$ cat config.mk
export PLATFORM = ihp-sg13g2
export DESIGN_NAME = config_loader
export DESIGN_NICKNAME = d
export VERILOG_FILES = /design/src/rtl/config_loader.sv
export SDC_FILE = /design/constraint.sdc
export NUM_CORES = 1
export LEC_CHECK = 0
export ABC_AREA = 0
export BUFFER_PORTS_ARGS = -buffer_cell sg13g2_buf_2
export CAP_MARGIN = 5
export CORE_UTILIZATION = 55
export CTS_CLUSTER_DIAMETER = 120
export DETAILED_ROUTE_END_ITERATION = 7
export PLACE_DENSITY = 0.77
export SYNTH_ARGS = -nofsm -noshare
export SYNTH_HDL_FRONTEND = slang
export SYNTH_SLANG_ARGS = --single-unit
export TNS_END_PERCENT = 5
$ cat constraint.sdc
create_clock -name clock -period 1.9 [get_ports clock]
set_clock_uncertainty 0.15 [all_clocks]
set_input_delay 0.19 -clock clock [delete_from_list [all_inputs] [get_ports clock]]
set_output_delay 0.19 -clock clock [all_outputs]
set_load 0.02 [all_outputs]
$ cat src/rtl/config_loader.sv
// Configuration loader: assembles a word stream into a shadow image and
// commits it to config_out only after the trailing checksum matches.
module config_loader #(
    parameter int CONFIG_WIDTH = 65,
    parameter int WORD_WIDTH   = 8
) (
    input  logic                    clock,
    input  logic                    nreset,
    input  logic                    start,
    input  logic                    abort,
    input  logic [WORD_WIDTH-1:0]   data_in,
    input  logic                    data_valid,
    output logic                    data_ready,
    output logic [CONFIG_WIDTH-1:0] config_out,
    output logic                    config_valid,
    output logic                    busy,
    output logic                    error
);

    localparam int NWORDS = (CONFIG_WIDTH + WORD_WIDTH - 1) / WORD_WIDTH;
    localparam int CNT_W  = $clog2(NWORDS + 1);

    localparam logic [1:0] ST_IDLE  = 2'd0;
    localparam logic [1:0] ST_LOAD  = 2'd1;
    localparam logic [1:0] ST_CHECK = 2'd2;

    localparam logic [CNT_W-1:0] LAST_WORD = CNT_W'(NWORDS - 1);

    logic [1:0]              state_q, state_d;
    logic [CNT_W-1:0]        cnt_q, cnt_d;
    logic [WORD_WIDTH-1:0]   acc_q, acc_d;
    logic [CONFIG_WIDTH-1:0] shadow_q, shadow_d;
    logic [CONFIG_WIDTH-1:0] cfg_q, cfg_d;
    logic                    vld_q, vld_d;
    logic                    err_q, err_d;
    logic                    busy_q, busy_d;

    // Bits of the last word that fall past CONFIG_WIDTH are shifted out here.
    logic [CONFIG_WIDTH-1:0] word_pos;
    logic [CONFIG_WIDTH-1:0] word_mask;
    int                      shamt;

    // Next-state logic: handshake, word placement, checksum and commit.
    always_comb begin
        state_d   = state_q;
        cnt_d     = cnt_q;
        acc_d     = acc_q;
        shadow_d  = shadow_q;
        cfg_d     = cfg_q;
        vld_d     = vld_q;
        err_d     = err_q;
        busy_d    = busy_q;
        shamt     = int'(cnt_q) * WORD_WIDTH;
        word_pos  = CONFIG_WIDTH'(data_in) << shamt;
        word_mask = CONFIG_WIDTH'({WORD_WIDTH{1'b1}}) << shamt;

        case (state_q)
            ST_IDLE: begin
                if (start) begin
                    state_d  = ST_LOAD;
                    cnt_d    = '0;
                    acc_d    = '0;
                    shadow_d = '0;
                    err_d    = 1'b0;
                    busy_d   = 1'b1;
                end
            end
            ST_LOAD: begin
                if (abort) begin
                    state_d = ST_IDLE;
                    busy_d  = 1'b0;
                end else if (data_valid) begin
                    shadow_d = (shadow_q & ~word_mask) | word_pos;
                    acc_d    = acc_q + data_in;
                    if (cnt_q == LAST_WORD) begin
                        state_d = ST_CHECK;
                    end else begin
                        cnt_d = cnt_q + CNT_W'(1);
                    end
                end
            end
            ST_CHECK: begin
                if (abort) begin
                    state_d = ST_IDLE;
                    busy_d  = 1'b0;
                end else if (data_valid) begin
                    if (data_in == acc_q) begin
                        cfg_d = shadow_q;
                        vld_d = 1'b1;
                    end else begin
                        err_d = 1'b1;
                    end
                    state_d = ST_IDLE;
                    busy_d  = 1'b0;
                end
            end
            default: begin
                state_d = ST_IDLE;
                busy_d  = 1'b0;
            end
        endcase
    end

    // State registers with synchronous active-low reset.
    always_ff @(posedge clock) begin
        if (!nreset) begin
            state_q  <= ST_IDLE;
            cnt_q    <= '0;
            acc_q    <= '0;
            shadow_q <= '0;
            cfg_q    <= '0;
            vld_q    <= 1'b0;
            err_q    <= 1'b0;
            busy_q   <= 1'b0;
        end else begin
            state_q  <= state_d;
            cnt_q    <= cnt_d;
            acc_q    <= acc_d;
            shadow_q <= shadow_d;
            cfg_q    <= cfg_d;
            vld_q    <= vld_d;
            err_q    <= err_d;
            busy_q   <= busy_d;
        end
    end

    assign data_ready   = busy_q;
    assign busy         = busy_q;
    assign config_out   = cfg_q;
    assign config_valid = vld_q;
    assign error        = err_q;

endmodule
# Word level (Yosys, flattened, before mapping)
# Index checks and enable logic that the tools add are counted.
word_totals:
  ff_bits: 147
  in_bits: 13
  output_inout_bits: 69
  word_cells: 70
classes:
  addsub: 2
  n_eq_ne: 15
  n_shift: 2
  muxes: 30
  bitwise: 4
  n_reduce_logical: 9
op_table:
  columns: ["cell", "n"]
  rows:
  - ["65-bit 2-to-1 mux", 3]
  - ["65-bit case mux with 2 select lines", 1]
  - ["65-bit AND", 1]
  - ["65-bit NOT", 1]
  - ["65-bit bitwise OR", 1]
  - ["8-bit by 7-bit << shifter with 65-bit output", 1]
  - ["8-bit by 7-bit << shifter with 65-bit output, first input constant", 1]
  - ["8-bit 2-to-1 mux", 3]
  - ["4-bit 2-to-1 mux", 4]
  - ["2-bit inequality test, second input constant", 8]
  - ["8-bit case mux with 2 select lines", 1]
  - ["2-bit 2-to-1 mux", 6]
  - ["4-bit AND reduction", 3]
  - ["5-bit AND reduction", 2]
  - ["3-bit inequality test, second input constant", 3]
  - ["8-bit adder", 1]
  - ["8-bit == test", 1]
  - ["1-bit 2-to-1 mux", 8]
  - ["4-bit case mux with 2 select lines", 1]
  - ["2-bit case mux with 3 select lines", 1]
  - ["4-bit by 1-bit adder with 4-bit output, second input constant", 1]
  - ["4-bit == test, second input constant", 1]
  - ["2-bit nonzero test", 2]
  - ["1-bit case mux with 3 select lines", 1]
  - ["6 further kinds", 6]

# Depth between registers and ports, before layout
# Gate-level depths: netlist of run 1.
logic_depth:
  depth_word: 7
  ltp_mapped: 10
  ltp_nobuf: 6

# Least setup slack after synthesis of run 1
# No wires, ideal clock.
synth_timing:
  kind: "register to register"
  startpoint: "register state_q[1]"
  endpoint: "register shadow_q[1]"
  setup_time_ps: 126
  arrival_ps: 1133
  t_required_ps: 1624
  slack_ps: 491
  path_stages_with_launch: 11
  n_path_buf: 4
  synth_period_minus_slack_ps: 1409
  cell_sequence: "dfrbpq_1 > buf_8 > nand2b_1 > buf_4 > or2_1 > buf_8 > nor3_2 > and2_1 > buf_8 > nand2_2 > a21oi_2"
synth_between:
  elab_chain_len: 3
  word_cells_on_any_way: 8
  classes_between: "eq/ne (4); mux (1); reduce/logical (3)"
synth_rtl:
  columns: ["item", "line_no", "text"]
  rows:
  - ["start, declared", "29", "logic [1:0] state_q, state_d;"]
  - ["start signal, assigned", "116", "state_q <= state_d;"]
  - ["2-bit by 1-bit == test with 1-bit output or 2-bit zero test (tied branches)", "57", "case (state_q)"]
  - ["2-bit inequality test (no line) or 2-bit nonzero test (tied branches)", null, null]
  - ["4-bit AND reduction (no line)", null, null]
  - ["end signal, assigned", "119", "shadow_q <= shadow_d;"]
  - ["end, declared", "32", "logic [CONFIG_WIDTH-1:0] shadow_q, shadow_d;"]
# Several ways; a longest one is shown, not always the timed one.
# A chain may end at the register's enable or synchronous reset.

# Final worst setup path of run 1
layout_timing:
  startpoint: "input port data_in[3]"
  endpoint: "register acc_q[5]"
layout_between:
  elab_chain_len: 4
layout_rtl:
  columns: ["item", "line_no", "text"]
  rows:
  - ["start, declared", "11", "input logic [WORD_WIDTH-1:0] data_in,"]
  - ["8-bit adder", "74", "acc_d = acc_q + data_in;"]
  - ["8-bit 2-to-1 mux", "72", "end else if (data_valid) begin"]
  - ["8-bit 2-to-1 mux", "69", "if (abort) begin"]
  - ["8-bit case mux with 2 select lines", "57", null]
  - ["end signal, assigned", "109", "acc_q <= '0;"]
  - ["end signal, assigned", "118", "acc_q <= acc_d;"]
  - ["end, declared", "31", "logic [WORD_WIDTH-1:0] acc_q, acc_d;"]
# Every way passes these cells. The select of a mux whose other input is x is not followed.

==> impl_results.md, run 1 <==
- Core box area: between 20,000 and 25,000 µm²
- WS Path Type: in2reg
- Worst path arrival time: ~1.9 ns
- First-pass iteration count of the detailed router: 4
- H-tree level count: 5
- DR WL/cell: approximately 25 µm
- Vias/cell: roughly 5.5
- Boundary pin count: roughly 80
- Clk root buf: buf_8
- Reg2reg end: config_out[56]$_SDFFE_PN0P_
- Mapped Cells: 695
- Filler instances: 1,028
- Grt ovf: 0
- Vias: 5,497
- CP endpoint: acc_q[5]$_SDFFE_PN0P_
- Die X: ~190 µm
- First-pass GRT wire length: around 39,000 µm
- LEAKAGE: 536.4 nW
- Reg area: just over 7000 µm²
- Synth warn: 1
- Clock insertion delay at the later pin of the skew report: 0.37 ns
- Layout area overhead: 25.51%
- Post-DP HPWL: 18,220 µm
- Hold Path Stages: 5
- Power density over the cells: 487.8 nW/µm²
- Data required, critical path: ~2 ns
- R2R setup slack: 0.22 ns
- Vias in the first global route: around 6,000
- Tap cells: 0
- N_diodes: 0
- Final Hold Vio Count: 0
- Failing checks: fanout limit
- Cell row count: 40
- RSZ-0062 raised after global routing: false
- Status: complete, but fails checks
- Routability congestion estimate: approximately 0.5
- CP Capture Type: register
- Worst R2R Path Depth: 8
- Total CTS buffers: between 40 and 50
- CTS tree: built
- Worst Tran Pin Value: roughly 0.34 ns
- Maximum vdd drop: approximately 7.4 mV
- Final nets: 1,005
- Max-Slew Margin vs Limit: between 80% and 90%
- Final wirelength: ~25,000 µm
- Reg-to-reg startpoint: acc_q[2]$_SDFFE_PN0P_
- Full die area: about 36,000 µm²
- Pre-CTS setup slack: ~0.13 ns
- Ratio of cells with drive above 1 in the final layout: between 10% and 20%
- Multi-input logic area: about 5200 µm²
- Worst Hold Class: in2reg
- Clock tree buffer depth: 3
- Initial Util: 56.57%
- Most used DFF post-synth: dfrbpq_1
- Antenna violations before repair: 0
- Final Critical Period: approximately 1.8 ns
- Worst Setup SP: data_in[3]
- CP Launch Type: input pin
- Final Worst Setup Slack: around 0.14 ns
- Largest area contributor in the netlist: dfrbpq_1
- Worst Path Max Fanout: 8
- FF+latch count, synth: between 100 and 150
- Clk sink count: 147
- Fmax: around 570 MHz
- Sequential fraction of the synthesis area: 54.64%
- Max Cap Violations: 0
- Port bufs: between 80 and 90
- Syn Std Cell Area: 13,180 µm²
- Final setup violation count: 0
- Final Cycle Share: between 90% and 100%
- Final TNS setup: 0 ns
- Post-CTS Resized: 0
- Height of the die: 189.8 µm
- Syn_area_per_cell: roughly 19 µm²
- Synth top area share: around 55%
- Yosys cell types: 33
- Final ANT Viol Nets: 0
- DRC: 0
- Top cells by area, synth: dfrbpq_1, mux2_1, and2_1
- Clock transition at path regs: roughly 0.030 ns
- Largest net degree at the start of global routing: 17
- Starting DRC count in detailed routing: 290
- Pins over their fanout limit: 1
- Tot GR Track Use: under 10%
- Final Max Tran Viols: 0
kinds of logic (layout without fill, tap and decap cells):
family,after synthesis,in the layout,synth area share [%]
other,1,147,0.05507
buffers and inverters,66,228,5.520
AO/OA/AOI/OAI,100,100,7.791
multiplexers,76,76,10.46
flip-flops,147,147,54.64
XOR/XNOR,13,13,1.432
AND/OR/NAND/NOR,292,292,20.10
routing by layer:
metal	share of wire [%]	track usage (%)	wire length, µm	vias to the layer above
Metal1	-	-	-	2935
Metal2	53	24.60	13020	2428
Metal3	42	14.17	10480	132
Metal4	4.7	0.3221	1149	2
Metal5	0.097	0	24	-
worst min path at each step:
| stage | slack (ns) | end | start |
|---|---|---|---|
| final | 0.09 | acc_q[7]$_SDFFE_PN0P_ | data_in[7] |
| after global routing | 0.1 | acc_q[7]$_SDFFE_PN0P_ | data_in[7] |
| after CTS | 0.06 | acc_q[7]$_SDFFE_PN0P_ | data_in[7] |
| after detailed placement | 0.14 | config_valid$_SDFFE_PN0P_ | config_valid$_SDFFE_PN0P_ |
| after global placement | 0.14 | config_valid$_SDFFE_PN0P_ | config_valid$_SDFFE_PN0P_ |
| after floorplan | 0.13 | shadow_q[27]$_SDFFE_PN0P_ | shadow_q[27]$_SDFFE_PN0P_ |
metrics by stage:
stage	instance area [µm²]	util [%]	hold WS [ns]	cells	power (mW)
floorplan	14240	-	0.1272	841	4.410
global placement	14790	63.47	0.1400	930	4.461
detailed placement	14790	63.47	0.1433	930	4.468
CTS	16540	71.00	0.06355	1003	8.096
global route	16540	71.00	0.09730	1003	8.289
finish	16540	71.00	0.08876	1003	8.070
registers in the layout, summed over array words and instances, names as in the netlist:
name	flops
shadow_q	65
state_q	2
cnt_q	4
config_out	65
error	1
acc_q	8
config_valid	1
busy	1
power breakdown:
group	total [mW]	internal [mW]	switching (mW)
Combinational	0.235	0.0671	0.168
Clock	3.61	2.51	1.10
Sequential	4.22	4.21	0.0104
area by class of cell:
class | count | area share [%]
clock inverters | 13 | 0.4278
multi-input cells | 481 | 31.70
clock buffers | 49 | 9.093
inverters | 9 | 0.2961
tie cells | 147 | 6.449
flip-flops and latches | 147 | 43.53
repair buffers | 157 | 8.501
layout by cell type (no fill, tap or decap), drive strengths merged:
| master | instances |
|---|---|
| dfrbpq | 147 |
| a22oi | 4 |
| nand4 | 5 |
| nor4 | 5 |
| nand3b | 3 |
| a221oi | 2 |
| inv | 22 |
| nand2 | 85 |
| a21oi | 75 |
| a21o | 4 |
| nand2b | 16 |
| nor2b | 11 |
| or3 | 3 |
| dlygate4sd3 | 11 |
| tiehi | 147 |
| o21ai | 15 |
| nor3 | 8 |
| buf | 195 |
| or2 | 5 |
| and2 | 71 |
| and3 | 2 |
| xor2 | 4 |
| nor2 | 21 |
| xnor2 | 9 |
| mux2 | 76 |
| nand3 | 57 |
worst max-delay path, cell delays in order:
cell and delay [ns]:
dlygate4sd3_1 0.35, buf_2 0.13, buf_1 0.26, inv_1 0.13, a21oi_1 0.13, nor4_2 0.08
o21ai_1 0.27, mux2_1 0.23, a22oi_1 0.08
cells in the mapped netlist (11+ instances only):
cell and number:
and2_1 71, nor2_1 16, nand2_2 20, dfrbpq_1 147, o21ai_1 15, mux2_1 76, nand2b_1 16, nand3_1 57
a21oi_1 59, buf_8 12, nand2_1 65, buf_1 31, a21oi_2 16, nor2b_1 11
timing repair:
action	4_1_cts	5_1_grt
setup buffers	0	0
endpoints found under the hold margin	24	0
hold buffers	11	0
Note: power is estimated with default switching activity, not from simulation.
==> run 2: changes to the inputs <==
Settings changed: MAX_ROUTING_LAYER set to Metal4.
==> run 2 against run 1 <==
  * The run still ends with fanout limit unresolved
  * Critical endpoint unchanged
  * Final cell count unchanged
  * Power about the same
  * Clock power about the same
  * First-iteration DRC count decreased by 6.9%
  * Combinational power about the same
==> impl_results.md, run 2 (synthesized netlist as in run 1, its figures left out) <==
- Status: complete, but fails checks
- Failing checks: fanout limit
- Grt ovf: 0
- Full die area: between 30,000 and 40,000 µm²
- LEAKAGE: around 540 nW
- CP Capture Type: register
- Vias in the first global route: 5,898
- First-pass iteration count of the detailed router: 4
- Hold_sp: data_in[7]
- Worst Setup SP: data_in[3]
- Maximum vdd drop: between 7 and 8 mV
- Post-CTS Repair Setup Buffers: 0
- Worst Path Max Fanout: 8
- Boundary pin count: between 80 and 90
- Tot GR Track Use: between 10% and 20%
- Fmax: ~560 MHz
- Antenna violations before repair: 0
- Worst Tran Pin Value: 0.3455 ns
- Core box area: 23,300 µm²
- Filler instances: approximately 1,000
- DR WL/cell: about 25 µm
- Largest net degree at the start of global routing: 17
- DRC: 0
- Initial Util: 56.57%
- Pins over their fanout limit: 1
- Clk root buf: buf_8
- Ratio of cells with drive above 1 in the final layout: 18.15%
- CP Launch Type: input pin
- Final Max Tran Viols: 0
- Commonest cells after routing, fill and taps aside: dfrbpq_1, tiehi, buf_2, mux2_1, and2_1
- Final Hold Vio Count: 0
- CTS tree: built
- Reg-to-reg startpoint: acc_q[2]$_SDFFE_PN0P_
- WS Path Type: in2reg
- Height of the die: about 190 µm
- Final wirelength: ~25,000 µm
- Final core utilization: 71.00%
- Worst Hold Class: in2reg
- Die X: approximately 190 µm
- Max Cap Violations: 0
- Clock tree buffer depth: 3
- Data required, critical path: approximately 2.0 ns
- Total CTS buffers: 49
- Worst path arrival time: approximately 1.9 ns
- Power density over the cells: slightly below 500 nW/µm²
- Final TNS setup: 0 ns
- RSZ-0062 raised after global routing: false
- Starting DRC count in detailed routing: between 200 and 300
- First-pass GRT wire length: roughly 40,000 µm
- Vias: 5,569
- Vias/cell: about 5.6
- Final setup violation count: 0
- Layout area overhead: 25.51%
- H-tree level count: 5
- Clock insertion delay at the later pin of the skew report: between 0.3 and 0.4 ns
- Port bufs: between 80 and 90
- Post-DP HPWL: between 15,000 and 20,000 µm
- Tap cells: 0
- Final nets: 1,005
- Final Critical Period: about 1.8 ns
- N_diodes: 0
- Final ANT Viol Nets: 0
- Clk sink count: approximately 150
- Routability congestion estimate: 0.6299
- Clock transition at path regs: about 0.03 ns
- Final Cycle Share: ~93%
- Max-Slew Margin vs Limit: 86.22%
- Cell row count: 40
-- run 2: critical path, stage by stage --
cell and delay (ns):
dlygate4sd3_1 0.35, buf_2 0.12, buf_1 0.26, inv_1 0.14, a21oi_1 0.13, nor4_2 0.08
o21ai_1 0.28, mux2_1 0.23, a22oi_1 0.08
-- run 2: power by group --
part           total [mW]  switching, mW  internal (mW)
registers            4.22         0.0105           4.21
logic               0.236          0.169         0.0671
clock network        3.62           1.10           2.52
-- run 2: final cells by class --
cell class | count | area (µm²) | share of cell area, %
sequential | 147 | 7201 | 43.53
inverter | 9 | 48.99 | 0.2961
clock inverter | 13 | 70.76 | 0.4278
clock buffer | 49 | 1504 | 9.093
tie | 147 | 1067 | 6.449
timing repair buffer | 157 | 1406 | 8.501
multi-input combinational | 481 | 5244 | 31.70
-- run 2: final timing paths --
path / to / slack, ns / cells past startpoint
setup / recovery: acc_q[5]$_SDFFE_PN0P_ / 0.13 / 9
hold reg to reg: config_valid$_SDFFE_PN0P_ / 0.15 / 2
hold / removal: acc_q[7]$_SDFFE_PN0P_ / 0.08 / 5
setup reg to reg: config_out[56]$_SDFFE_PN0P_ / 0.21 / 8
-- run 2: metrics by stage --
stage / std cells / power, mW / hold slack (ns) / setup slack (ns) / area, µm²
5_1_grt: 1003 / 8.287 / 0.09730 / 0.07513 / 16540
3_3_place_gp: 930 / 4.461 / 0.1400 / 0.1914 / 14790
3_5_place_dp: 930 / 4.468 / 0.1433 / 0.1271 / 14790
4_1_cts: 1003 / 8.096 / 0.06355 / 0.1401 / 16540
2_1_floorplan: 841 / 4.410 / 0.1272 / 0.4909 / 14240
6_report: 1003 / 8.074 / 0.08261 / 0.1295 / 16540
-- run 2: metal layers --
| metal | up-vias | routed length [µm] | global-route usage (%) | part of all wire (%) |
|---|---|---|---|---|
| Metal1 | 2935 | - | - | - |
| Metal2 | 2467 | 13400 | 24.54 | 54 |
| Metal3 | 167 | 10360 | 14.19 | 42 |
| Metal4 | 0 | 951 | 0.3221 | 3.8 |
| Metal5 | - | 0 | - | 0 |
-- run 2: what timing repair did --
action / in CTS / in global routing
hold endpoints to repair: 24 / 0
hold buffers: 11 / 0
gates resized for setup: 0 / 0
